`src/rtl/ram_bist_ctrl.sv`:
```
// ram_bist_ctrl: fills a single-port RAM with an address-derived pattern, reads it back and reports mismatches
module ram_bist_ctrl #(
  parameter int WORD = 8,
  parameter int ADDR = 8,
  parameter int MEMS = 256,
  parameter int SEED = 10
) (
  input  logic            clk,
  input  logic            rst,
  input  logic            start,
  input  logic            mode,
  input  logic [WORD-1:0] ram_do,
  output logic [ADDR-1:0] ram_ad,
  output logic [WORD-1:0] ram_di,
  output logic            ram_w,
  output logic            ram_cs,
  output logic            busy,
  output logic            done,
  output logic            pass,
  output logic [ADDR:0]   err_cnt,
  output logic [ADDR-1:0] fail_addr,
  output logic [WORD-1:0] fail_data
);
  localparam logic [ADDR-1:0] LAST    = ADDR'(MEMS - 1);
  localparam logic [ADDR:0]   MAX_ERR = (ADDR + 1)'(MEMS);
  localparam logic [WORD-1:0] SEED_W  = WORD'(SEED);
  typedef enum logic [2:0] {IDLE, WRITE, WGAP, READ, DONE} state_t;
  state_t          state;
  logic [ADDR-1:0] addr, addr_nxt;
  logic [WORD-1:0] exp_data;
  logic            miss;
  assign addr_nxt = addr + 1'b1;
  assign exp_data = WORD'(addr) + SEED_W;
  assign miss     = ram_do != exp_data;
  assign pass     = done && err_cnt == '0;
  // outputs are registered with the values of the state being entered
  always_ff @(posedge clk) begin
    if (rst) begin
      state     <= IDLE;
      addr      <= '0;
      ram_ad    <= '0;
      ram_di    <= '0;
      ram_w     <= 1'b0;
      ram_cs    <= 1'b0;
      busy      <= 1'b0;
      done      <= 1'b0;
      err_cnt   <= '0;
      fail_addr <= '0;
      fail_data <= '0;
    end else begin
      case (state)
        IDLE, DONE: if (start) begin
          err_cnt   <= '0;
          fail_addr <= '0;
          fail_data <= '0;
          done      <= 1'b0;
          busy      <= 1'b1;
          addr      <= '0;
          ram_ad    <= '0;
          ram_di    <= SEED_W;
          ram_cs    <= 1'b1;
          ram_w     <= !mode;
          state     <= mode ? READ : WRITE;
        end
        WRITE: begin
          ram_w  <= 1'b0;
          ram_cs <= 1'b0;
          state  <= WGAP;
        end
        WGAP: if (addr == LAST) begin
          addr   <= '0;
          ram_ad <= '0;
          ram_cs <= 1'b1;
          state  <= READ;
        end else begin
          addr   <= addr_nxt;
          ram_ad <= addr_nxt;
          ram_di <= WORD'(addr_nxt) + SEED_W;
          ram_w  <= 1'b1;
          ram_cs <= 1'b1;
          state  <= WRITE;
        end
        READ: begin
          if (miss) begin
            if (err_cnt != MAX_ERR) err_cnt <= err_cnt + 1'b1;
            if (err_cnt == '0) begin
              fail_addr <= addr;
              fail_data <= ram_do;
            end
          end
          if (addr == LAST) begin
            ram_cs <= 1'b0;
            busy   <= 1'b0;
            done   <= 1'b1;
            state  <= DONE;
          end else begin
            addr   <= addr_nxt;
            ram_ad <= addr_nxt;
          end
        end
        default: state <= IDLE;
      endcase
    end
  end
endmodule
```
`config.mk`:
```
export PLATFORM = ihp-sg13g2
export DESIGN_NAME = ram_bist_ctrl
export DESIGN_NICKNAME = d
export VERILOG_FILES = /design/src/rtl/ram_bist_ctrl.sv
export SDC_FILE = /design/constraint.sdc
export NUM_CORES = 1
export LEC_CHECK = 0
export ABC_AREA = 1
export BUFFER_PORTS_ARGS = -buffer_cell sg13g2_buf_2
export CAP_MARGIN = 20
export CORE_ASPECT_RATIO = 0.8
export CORE_UTILIZATION = 35
export CTS_CLUSTER_SIZE = 7
export DETAILED_ROUTE_END_ITERATION = 8
export PLACE_DENSITY = 0.6
export SYNTH_ARGS = -nofsm -noshare
export SYNTH_HDL_FRONTEND = slang
export SYNTH_SLANG_ARGS = --single-unit
```
`constraint.sdc`:
```
create_clock -name clk -period 1.5 [get_ports clk]
set_input_delay 0.15 -clock clk [delete_from_list [all_inputs] [get_ports clk]]
set_output_delay 0.15 -clock clk [all_outputs]
set_load 0.01 [all_outputs]
```
# [Word level (Yosys, flattened, before mapping)]
# Cells that the tools add are included.
[totals] ff_bits=48 in_bits=12 out_inout_bits=46 wordCells=78
[classes] n_addsub=4 eq_ne=14 muxes=32 reduce_logical=18
[op_table] operator="$mux 8" n=9
[op_table] operator="$pmux 8 s2" n=3
[op_table] operator="$mux 9" n=3
[op_table] operator="$pmux 8 s3" n=1
[op_table] operator="$pmux 9 s2" n=1
[op_table] operator="$add 8x4->8 const B" n=2
[op_table] operator="$reduce_and 3->1" n=5
[op_table] operator="$ne 2x2->1 const B" n=7
[op_table] operator="$pmux 3 s4" n=1
[op_table] operator="$add 9x1->9 const B" n=1
[op_table] operator="$logic_not 9->1" n=1
[op_table] operator="$ne 9x9->1 const B" n=1
[op_table] operator="$add 8x1->8 const B" n=1
[op_table] operator="$eq 8x8->1 const B" n=1
[op_table] operator="$ne 8x8->1" n=1
[op_table] operator="$reduce_and 4->1" n=2
[op_table] operator="$eq 3x2->1 const B" n=2
[op_table] operator="$mux 1" n=6
[op_table] operator="$mux 3" n=2
[op_table] operator="$reduce_bool 3->1" n=2
[op_table] operator="$mux 2" n=2
[op_table] operator="$pmux 1 s2" n=2
[op_table] operator="$pmux 1 s4" n=1
[op_table] operator="$reduce_bool 2->1" n=2
[op_table] operator="other kinds (9)" n=9

# [Logic depth before layout (Yosys ltp)]
# Gate-level depths: netlist of run 1.
[logic_depth] word_depth=4 ltp_mapped=15 mapped_depth_nobuf=13

# [Worst setup path after synthesis of run 1]
# No wires, ideal clock.
[synth_timing] path_type="register -> register" from="register addr[1]" to="register fail_addr[0]" setup_ps=121 arrival_time_ps=1168 required_ps=1379 setup_slack_ps=211 path_stages_with_launch=13 path_buffers=2 period_less_slack_ps=1289 path_cell_list="dfrbpq_1 > buf_8 > nand2_2 > a21oi_1 > a21oi_1 > a21oi_1 > nor2_1 > nand2_2 > nand2_1 > nor2b_2 > buf_4 > nor2_1 > nor2_1"
[synth_via] elab_chain_len=4
[synth_lines] element="start, declared" line="29" rtl="logic [ADDR-1:0] addr, addr_nxt;"
[synth_lines] element="start signal, assigned" line="76" rtl="addr <= addr_nxt;"
[synth_lines] element="start signal, assigned" line="97" rtl="addr <= addr_nxt;"
[synth_lines] element="$add 8x4->8" line="33" rtl="assign exp_data = WORD'(addr) + SEED_W;"
[synth_lines] element="$ne 8x8->1" line="34" rtl="assign miss = ram_do != exp_data;"
[synth_lines] element="$ne 2x2->1 (no source line)"
[synth_lines] element="$reduce_and 4->1 (no source line)"
[synth_lines] element="end signal, assigned" line="87" rtl="fail_addr <= addr;"
[synth_lines] element="end, declared" line="21" rtl="output logic [ADDR-1:0] fail_addr,"
# Every way passes these cells.
# A chain may end at the register's enable or synchronous reset.

# [Worst setup path in the final report of run 1]
[layout_timing] from="register addr[1]" to="register fail_data[6]"
[layout_via] elab_chain_len=4
[layout_lines] element="$add 8x4->8" line="33"
[layout_lines] element="$ne 8x8->1" line="34"
[layout_lines] element="$ne 2x2->1 (no source line)"
[layout_lines] element="$reduce_and 4->1 (no source line)"
[layout_lines] element="end signal, assigned" line="88" rtl="fail_data <= ram_do;"
[layout_lines] element="end, declared" line="22" rtl="output logic [WORD-1:0] fail_data"
# Every way passes these cells.

==> flow_metrics.py, run 1 <==
metrics = {
    "route": {
        "drt-total-wl_um": 11000,
        "antenna_left": 0,
        "wl_per_cell_um": 20.6,
        "drc": 0,
        "route.layer.metal2.wl_um": 5420,
        "metal3_length_um": 5440,
        "wl_metal4_um": 105,
        "vias": 2784,
        "via_per_inst": 5.23,
        "drtIter0Drc": 134,
        "first_pass_iters": 4,
    },
    "placement": {
        "place_area_um2": 6230,
        "io_buffers": 57,
        "place_congestion": 0.474,
        "dp_hpwl_um": 8910,
        "dp.cells": 515,
    },
    "sta": {
        "fin_crit_sh": 0.914,
        "drv_slew": 0,
        "finalHoldViolCount": 0,
        "rsz0062_at_grt": "true",
        "finalSetupViolCount": 0,
        "finalCriticalPeriod_ps": 1370,
        "finalSetupTns_ps": 0,
        "max_freq_ghz": 0.730,
        "clock_skew_ps": 10.4,
        "drv_fanout": 0,
        "tightestPinTransition_ps": 217,
        "max-slew-margin-rel": 0.913,
    },
    "synthesis": {
        "synthTopCellsByArea": "dfrbpq_1 (46%), nand2_1 (13%), nor2_1 (8.9%)",
        "yosys.area_share.simple": 0.373,
        "synth_top_area_cell": "dfrbpq_1",
        "ys_seq_elements": 48,
        "synth-compound-area-share": 0.0737,
        "synth_comb_area_leader": "simple AND/OR/NAND/NOR gates",
        "ys_warn_count": 1,
        "seq_area_frac_synth": 0.457,
        "syn_inst": 381,
        "netlist.area_leader.share": 0.457,
        "ys.flop_type": "dfrbpq_1",
        "synth_cell_type_count": 27,
        "netlist_area_um2": 5140,
        "postSynthAreaPerCell_um2": 13.5,
        "post_synth_xor_area_fraction": 0.0367,
        "synthMuxAreaShare": 0,
    },
    "setup_path": {
        "criticalPathCategory": "flip-flop to flip-flop",
        "required_ps": 1610,
        "critPathMaxFanout": 7,
        "reg2regPathDepth": 12,
        "cp.arrival_ps": 1480,
        "cp-start-kind": "flip-flop",
        "endpoint_kind": "flip-flop",
    },
    "floorplan": {
        "ios": 58,
        "fp.dieW_um": 171,
        "coreArea_um2": 14300,
        "std_cell_rows": 28,
        "die-area_um2": 24500,
        "die_h_um": 143,
        "initial_utilization": 0.360,
        "taps": 0,
    },
    "global_routing": {
        "overflow": 0,
        "antenna_found_initial": 0,
        "grt_pass1_wl_um": 17500,
        "grt_pass1_vias": 2900,
        "track_usage": 0.0629,
        "grt_max_degree": 9,
    },
    "clock_tree": {
        "htree_levels": 3,
        "clk_latency_ps": 240,
        "cts_buffers": 9,
        "cts_root_buf": "buf_4",
        "cts_tree": "done",
        "cts.sinks": 48,
        "cts_buffer_depth": 2,
        "path_clk_slew_ps": 50,
    },
    "worst_hold_path": {
        "hold_depth": 2,
        "hold_path_class": "input port to flip-flop",
    },
    "power": {
        "ir_worst_vdd_uv": 10300,
        "powerDensity_nw_per_um2": 470,
        "p_total_mw": 3.03,
        "p_leak_nw": 503,
    },
    "layout": {
        "antenna_cells": 0,
        "fin_area_um2": 6450,
        "layout-drive-gt1-share": 0.173,
        "area_delta_synth_final_pct": 25.4,
        "stdcell_count": 532,
        "final_nets": 546,
        "finish.utilization": 0.452,
        "n_fill_cell": 933,
    },
    "run": {
        "max_cap_viol_count": 0,
    },
    "status": {
        "status": "completed",
    },
}
## worst max-delay path, stage by stage (launching register included)
cell and delay (ps):
dfrbpq_2 250, nand2_2 90, a21oi_1 140, nand3_1 110
nand2_1 50, nand2_1 60, nor2b_1 70, nand2_2 80
buf_1 100, buf_1 130, nand4_1 60, nand2_1 60
nor2_1 50
## cell families (layout without fill, tap and decap cells)
group	after synthesis	after routing
simple gates	234	234
other cells	1	48
xor+xnor	13	13
flops	48	48
buf+inv	44	148
compound gates	41	41
## cell usage after synthesis (2+ instances only)
library cell  number
nor2_2             3
o21ai_1           11
buf_1             11
nor2b_1            6
nor2_1            63
xor2_1             4
nor3_1             5
buf_2              2
a21oi_1           28
nand2_2            3
nand3b_1           2
nand4_1           26
nand2_1           92
nand3_1           21
dfrbpq_1          48
inv_1             28
xnor2_1            9
nand2b_1           9
nor2b_2            2
## area by class of cell
type                       instances  area, um^2  area share
clock buffer                       9         131      0.0203
timing repair buffer             110         953       0.148
multi-input combinational        288        2500       0.387
inverter                          29         161      0.0250
sequential                        48        2360       0.366
tie                               48         348      0.0540
## state kept, by name (all words and copies together), names as in the netlist
register   count
ram_cs         1
state          3
fail_data      8
fail_addr      8
done           1
busy           1
ram_di         8
ram_w          1
err_cnt        9
addr           8
## worst paths after layout
kind                           from                        end  slack, ps
min reg2reg  ram_di[2]$_SDFFE_PP0P_     ram_di[2]$_SDFFE_PP0P_        310
min                             rst     ram_di[6]$_SDFFE_PP0P_         60
max            addr[1]$_SDFFE_PP0P_  fail_data[6]$_SDFFE_PP0P_        130
max reg2reg    addr[1]$_SDFFE_PP0P_  fail_data[6]$_SDFFE_PP0P_        130
## per-stage QoR
stage,hold WS (ps),setup slack [ps]
CTS,48.7,34.2
global placement,291,93.0
finish,64.0,130
detailed placement,298,55.2
floorplan,203,211
global route,42.7,-10.3
## layer usage
| layer | global-route usage | up-vias | share of wire |
|---|---|---|---|
| Metal2 | 0.140 | 1208 | 0.49 |
| Metal4 | 0 | 3 | 0.0096 |
| Metal3 | 0.114 | 37 | 0.50 |
| Metal5 | 0 | - | 0.00046 |
| Metal1 | - | 1536 | - |
## what timing repair did
action / 4_1_cts / 5_1_grt
resized for setup: 0 / 10
hold buffers: 0 / 0
setup buffers: 0 / 8
endpoints found under the setup margin: 0 / 28
## layout by cell type, fill, tap and decap left out, types with 4 or more instances in the layout
| master | n |
|---|---|
| a21oi_1 | 28 |
| buf_1 | 41 |
| buf_2 | 67 |
| buf_4 | 9 |
| dfrbpq_1 | 45 |
| inv_1 | 27 |
| nand2_1 | 92 |
| nand2b_1 | 9 |
| nand3_1 | 21 |
| nand4_1 | 26 |
| nor2_1 | 63 |
| nor2b_1 | 6 |
| nor3_1 | 5 |
| o21ai_1 | 11 |
| tiehi | 48 |
| xnor2_1 | 9 |
| xor2_1 | 4 |
## report_power, final
part	internal (mW)	total, mW	switching, mW
clock	0.221	0.510	0.288
sequential	1.89	1.94	0.0461
combinational	0.233	0.581	0.348
total	2.35	3.03	0.682
No activity file was read; power rests on OpenSTA's default activity.
==> inputs of run 2 (changes only) <==
PLACE_DENSITY = unset   (was 0.6)
==> run 2 against run 1 <==
- sequential cell count stayed put
- sequential power hardly changed
- die area stayed put
- maximum frequency is 0.82% lower
- critical path depth is 2 lower
- critical endpoint is now err_cnt[5]$_SDFFE_PP0P_
- largest power group unchanged
==> flow_metrics.py, run 2 (synthesis gave the netlist of run 1 again) <==
metrics = {
    "layout": {
        "layout_commonest_cell": "nand2_1",
        "final_cell_mix": "nand2_1 (91), nor2_1 (63), buf_2 (61), tiehi (48), dfrbpq_1 (45)",
        "antenna_cells": 0,
        "area_delta_synth_final_pct": 23.0,
        "final_nets": 533,
        "fin_area_um2": 6320,
        "layout-drive-gt1-share": 0.168,
        "largest_reg_flops": 9,
        "finish.utilization": 0.443,
        "regMostFlops": "err_cnt",
    },
    "setup_path": {
        "max_stage_delay_ps": 250,
        "critPathMaxFanout": 7,
        "required_ps": 1610,
        "endpoint_kind": "flip-flop",
        "cp-start-kind": "flip-flop",
        "cp_cell_sequence": "buf_2 > xnor2_1 > o21ai_1 > a21oi_1 > nor2_1 > nand2_2 > buf_1 > buf_1 > nand4_1 > a21oi_1",
        "cp_top_family": "buffers and inverters",
        "crit_buf_inv": 3,
        "criticalPathCategory": "flip-flop to flip-flop",
        "cp.arrival_ps": 1490,
        "critPathSlowestCell": "dfrbpq_1",
    },
    "global_routing": {
        "antenna_found_initial": 0,
        "overflow": 0,
        "track_usage": 0.0608,
        "grt_max_degree": 9,
        "grt_pass1_vias": 2829,
        "grt_pass1_wl_um": 16900,
    },
    "placement": {
        "dp_hpwl_um": 8870,
        "io_buffers": 57,
        "place_congestion": 0.485,
        "place_area_um2": 6150,
    },
    "sta": {
        "finalCriticalPeriod_ps": 1380,
        "clock_skew_ps": 6.11,
        "max-slew-margin-rel": 0.920,
        "rsz0062_at_grt": "false",
        "drv_slew": 0,
        "fin_crit_sh": 0.921,
        "max_freq_ghz": 0.724,
        "tightestPinTransition_ps": 201,
        "finalSetupViolCount": 0,
        "drv_fanout": 0,
        "finalHoldViolCount": 0,
        "finalSetupTns_ps": 0,
    },
    "floorplan": {
        "ios": 58,
        "fp.dieW_um": 171,
        "coreArea_um2": 14300,
        "die-area_um2": 24500,
        "die_h_um": 143,
        "std_cell_rows": 28,
        "initial_utilization": 0.360,
        "taps": 0,
    },
    "route": {
        "drtIter0Drc": 169,
        "vias": 2753,
        "drt-total-wl_um": 10800,
        "drc": 0,
        "first_pass_iters": 4,
        "antenna_left": 0,
        "via_per_inst": 5.30,
        "wl_per_cell_um": 20.8,
    },
    "worst_hold_path": {
        "hold_path_class": "input port to flip-flop",
    },
    "power": {
        "ir_worst_vdd_uv": 14100,
        "p_total_mw": 3.01,
        "powerDensity_nw_per_um2": 475,
        "p_leak_nw": 511,
    },
    "clock_tree": {
        "cts_root_buf": "buf_4",
        "clk_latency_ps": 230,
        "cts_buffers": 9,
        "cts_tree": "done",
        "cts.sinks": 48,
        "cts_buffer_depth": 2,
        "path_clk_slew_ps": 50,
        "htree_levels": 3,
    },
    "status": {
        "status": "completed",
    },
    "run": {
        "max_cap_viol_count": 0,
    },
}
-- run 2: worst reg2reg max path, stage by stage (launching register included) --
cell      delay, ps
dfrbpq_1        250
buf_2           120
xnor2_1         110
o21ai_1          90
a21oi_1         100
nor2_1           50
nand2_2          70
buf_1           140
buf_1           120
nand4_1         110
a21oi_1         100
-- run 2: power breakdown --
| part | switching, mW | total, mW | internal (mW) |
|---|---|---|---|
| clock | 0.283 | 0.504 | 0.221 |
| sequential | 0.0517 | 1.95 | 1.89 |
| combinational | 0.337 | 0.557 | 0.220 |
-- run 2: final cells by class --
cell class	instances	area, um^2
clock buffer	9	131
fill	926	7950
inverter	29	163
multi-input combinational	288	2510
sequential	48	2360
tie	48	348
timing repair buffer	97	815
-- run 2: per-layer routing --
metal   wire [um]  global-route usage  part of all wire
Metal3       5330               0.108              0.49
Metal5          0                   0                 0
Metal2       5280               0.138              0.49
Metal4        160                   0             0.015
-- run 2: metrics by stage --
stage	hold slack [ps]	std cells	setup slack (ps)
floorplan	203	428	211
global placement	293	509	85.4
detailed placement	299	509	76.7
CTS	117	518	54.3
global route	107	519	7.64
finish	129	519	118
-- run 2: final timing paths --
check                        from  cells past startpoint                      end  slack (ps)
max          addr[6]$_SDFFE_PP0P_                     10  err_cnt[5]$_SDFFE_PP0P_         120
min                         start                      3    state[1]$_SDFFE_PP0P_         130
max reg2reg  addr[6]$_SDFFE_PP0P_                     10  err_cnt[5]$_SDFFE_PP0P_         120
min reg2reg   ram_cs$_SDFFE_PP0P_                      2      ram_cs$_SDFFE_PP0P_         310
-- run 2: repair_timing --
item	4_1_cts	5_1_grt
hold buffers	0	0
resized for setup	0	8
setup buffers	0	1
endpoints found under the setup margin	0	28
==> inputs of run 3 (changes only) <==
PLACE_DENSITY = 0.56   (was unset)
==> run 3 against run 2 <==
- largest cell class unchanged
- highest routed layer unchanged
- power increased by 0.50%
- via count increased by 0.76%
- largest power group unchanged
- worst setup slack improved by 49 ps
==> flow_metrics.py, run 3 (synthesis gave the netlist of run 1 again) <==
metrics = {
    "status": {
        "status": "completed",
    },
    "clock_tree": {
        "cts_tree": "done",
        "clk_latency_ps": 240,
        "htree_levels": 3,
        "path_clk_slew_ps": 50,
        "cts_buffer_depth": 2,
        "cts_hold_buf": 0,
        "cts.sinks": 48,
        "cts_root_buf": "buf_4",
        "cts_buffers": 9,
    },
    "sta": {
        "fin_ws_ps": 167,
        "rsz0062_at_grt": "false",
        "fin_hold_ws_ps": 75.4,
        "drv_slew": 0,
        "finalSetupViolCount": 0,
        "finalCriticalPeriod_ps": 1330,
        "finalHoldViolCount": 0,
        "fin_crit_sh": 0.888,
        "drv_fanout": 0,
        "max-slew-margin-rel": 0.917,
        "tightestPinTransition_ps": 209,
        "finalSetupTns_ps": 0,
        "max_freq_ghz": 0.750,
        "clock_skew_ps": 6.14,
    },
    "setup_path": {
        "required_ps": 1620,
        "cp-start-kind": "flip-flop",
        "reg2regPathDepth": 9,
        "critPathMaxFanout": 8,
        "cpMostUsedCell": "nor2_1",
        "criticalPathCategory": "flip-flop to flip-flop",
        "cp.arrival_ps": 1450,
        "cp_cell_sequence": "inv_1 > nand4_1 > nor4_2 > nand2b_1 > nand2_2 > nor2b_2 > buf_4 > nor2_1 > nor2_1",
        "max_stage_delay_ps": 220,
        "critPathSlowestCell": "dfrbpq_1",
        "endpoint_kind": "flip-flop",
    },
    "route": {
        "first_pass_iters": 4,
        "drt-total-wl_um": 10900,
        "wl_metal4_um": 96,
        "route.layer.metal2.wl_um": 5400,
        "metal3_length_um": 5430,
        "drc": 0,
        "antenna_left": 0,
        "drtIter0Drc": 136,
        "wl_per_cell_um": 20.8,
        "via_per_inst": 5.27,
        "vias": 2774,
    },
    "floorplan": {
        "taps": 0,
        "coreArea_um2": 14300,
        "ios": 58,
        "fp.dieW_um": 171,
        "die-area_um2": 24500,
        "initial_utilization": 0.360,
        "std_cell_rows": 28,
        "die_h_um": 143,
    },
    "layout": {
        "antenna_cells": 0,
        "area_delta_synth_final_pct": 24.2,
        "final_cell_mix": "nand2_1 (91), nor2_1 (63), buf_2 (63), tiehi (48), dfrbpq_1 (46)",
        "largest_reg_flops": 9,
        "layout-drive-gt1-share": 0.169,
        "fin_area_um2": 6390,
        "regMostFlops": "err_cnt",
        "layout_commonest_cell": "nand2_1",
        "final_nets": 540,
    },
    "global_routing": {
        "antenna_found_initial": 0,
        "grt_max_degree": 9,
        "grt_pass1_vias": 2875,
        "grt_pass1_wl_um": 17300,
        "overflow": 0,
        "track_usage": 0.0628,
    },
    "placement": {
        "io_buffers": 57,
        "place_area_um2": 6210,
        "place_ws_ps": 63.8,
        "dp_hpwl_um": 8880,
        "place_congestion": 0.483,
    },
    "power": {
        "ir_worst_vdd_uv": 5800,
        "p_total_mw": 3.02,
        "powerDensity_nw_per_um2": 473,
        "p_leak_nw": 502,
    },
    "run": {
        "max_cap_viol_count": 0,
    },
    "worst_hold_path": {
        "hold_path_class": "input port to flip-flop",
        "hold_depth": 2,
    },
}
==> run 3: changes by cell type in the layout (fill, tap and decap cells not counted), sizes merged <==
cell and change:
buf +7
==> run 3: repair_timing <==
item / 4_1_cts / 5_1_grt
endpoints found under the setup margin: 0 / 23
setup buffers: 0 / 0
gates resized for setup: 0 / 11
==> run 3: cell type report <==
class / count / area [um^2]
Clock buffer: 9 / 131
Fill cell: 941 / 7890
Inverter: 29 / 161
Sequential cell: 48 / 2360
Tie cell: 48 / 348
Multi-Input combinational cell: 288 / 2510
Timing Repair Buffer: 104 / 876
==> run 3: worst paths after layout <==
path	startpoint	slack, ps	endpoint
worst max-delay path	err_cnt[6]$_SDFFE_PP0P_	170	fail_data[4]$_SDFFE_PP0P_
worst min-delay path	rst	80	addr[6]$_SDFFE_PP0P_
worst max register to register	err_cnt[6]$_SDFFE_PP0P_	170	fail_data[4]$_SDFFE_PP0P_
worst min register to register	ram_di[5]$_SDFFE_PP0P_	310	ram_di[5]$_SDFFE_PP0P_
==> run 3: critical path: cells and delay by family (launching register included) <==
kind	cells	cell delay, ps
flops	1	220
simple gates	7	780
buf+inv	2	210
==> run 3: power by group <==
group	internal [mW]	switching, mW	total, mW
Clock	0.221	0.290	0.511
Sequential	1.89	0.0518	1.94
Combinational	0.226	0.339	0.565
==> run 3: per-stage QoR <==
stage | instances | utilization
6_report | 526 | 0.447
5_1_grt | 526 | 0.447
4_1_cts | 526 | 0.444
3_5_place_dp | 517 | 0.435
3_3_place_gp | 517 | 0.435
2_1_floorplan | 428 | -
==> run 3: layer usage <==
metal,up-vias,track usage,share of wire
Metal4,0,0,0.0088
Metal3,22,0.110,0.50
Metal1,1522,-,-
Metal2,1230,0.145,0.49
Metal5,-,0,0
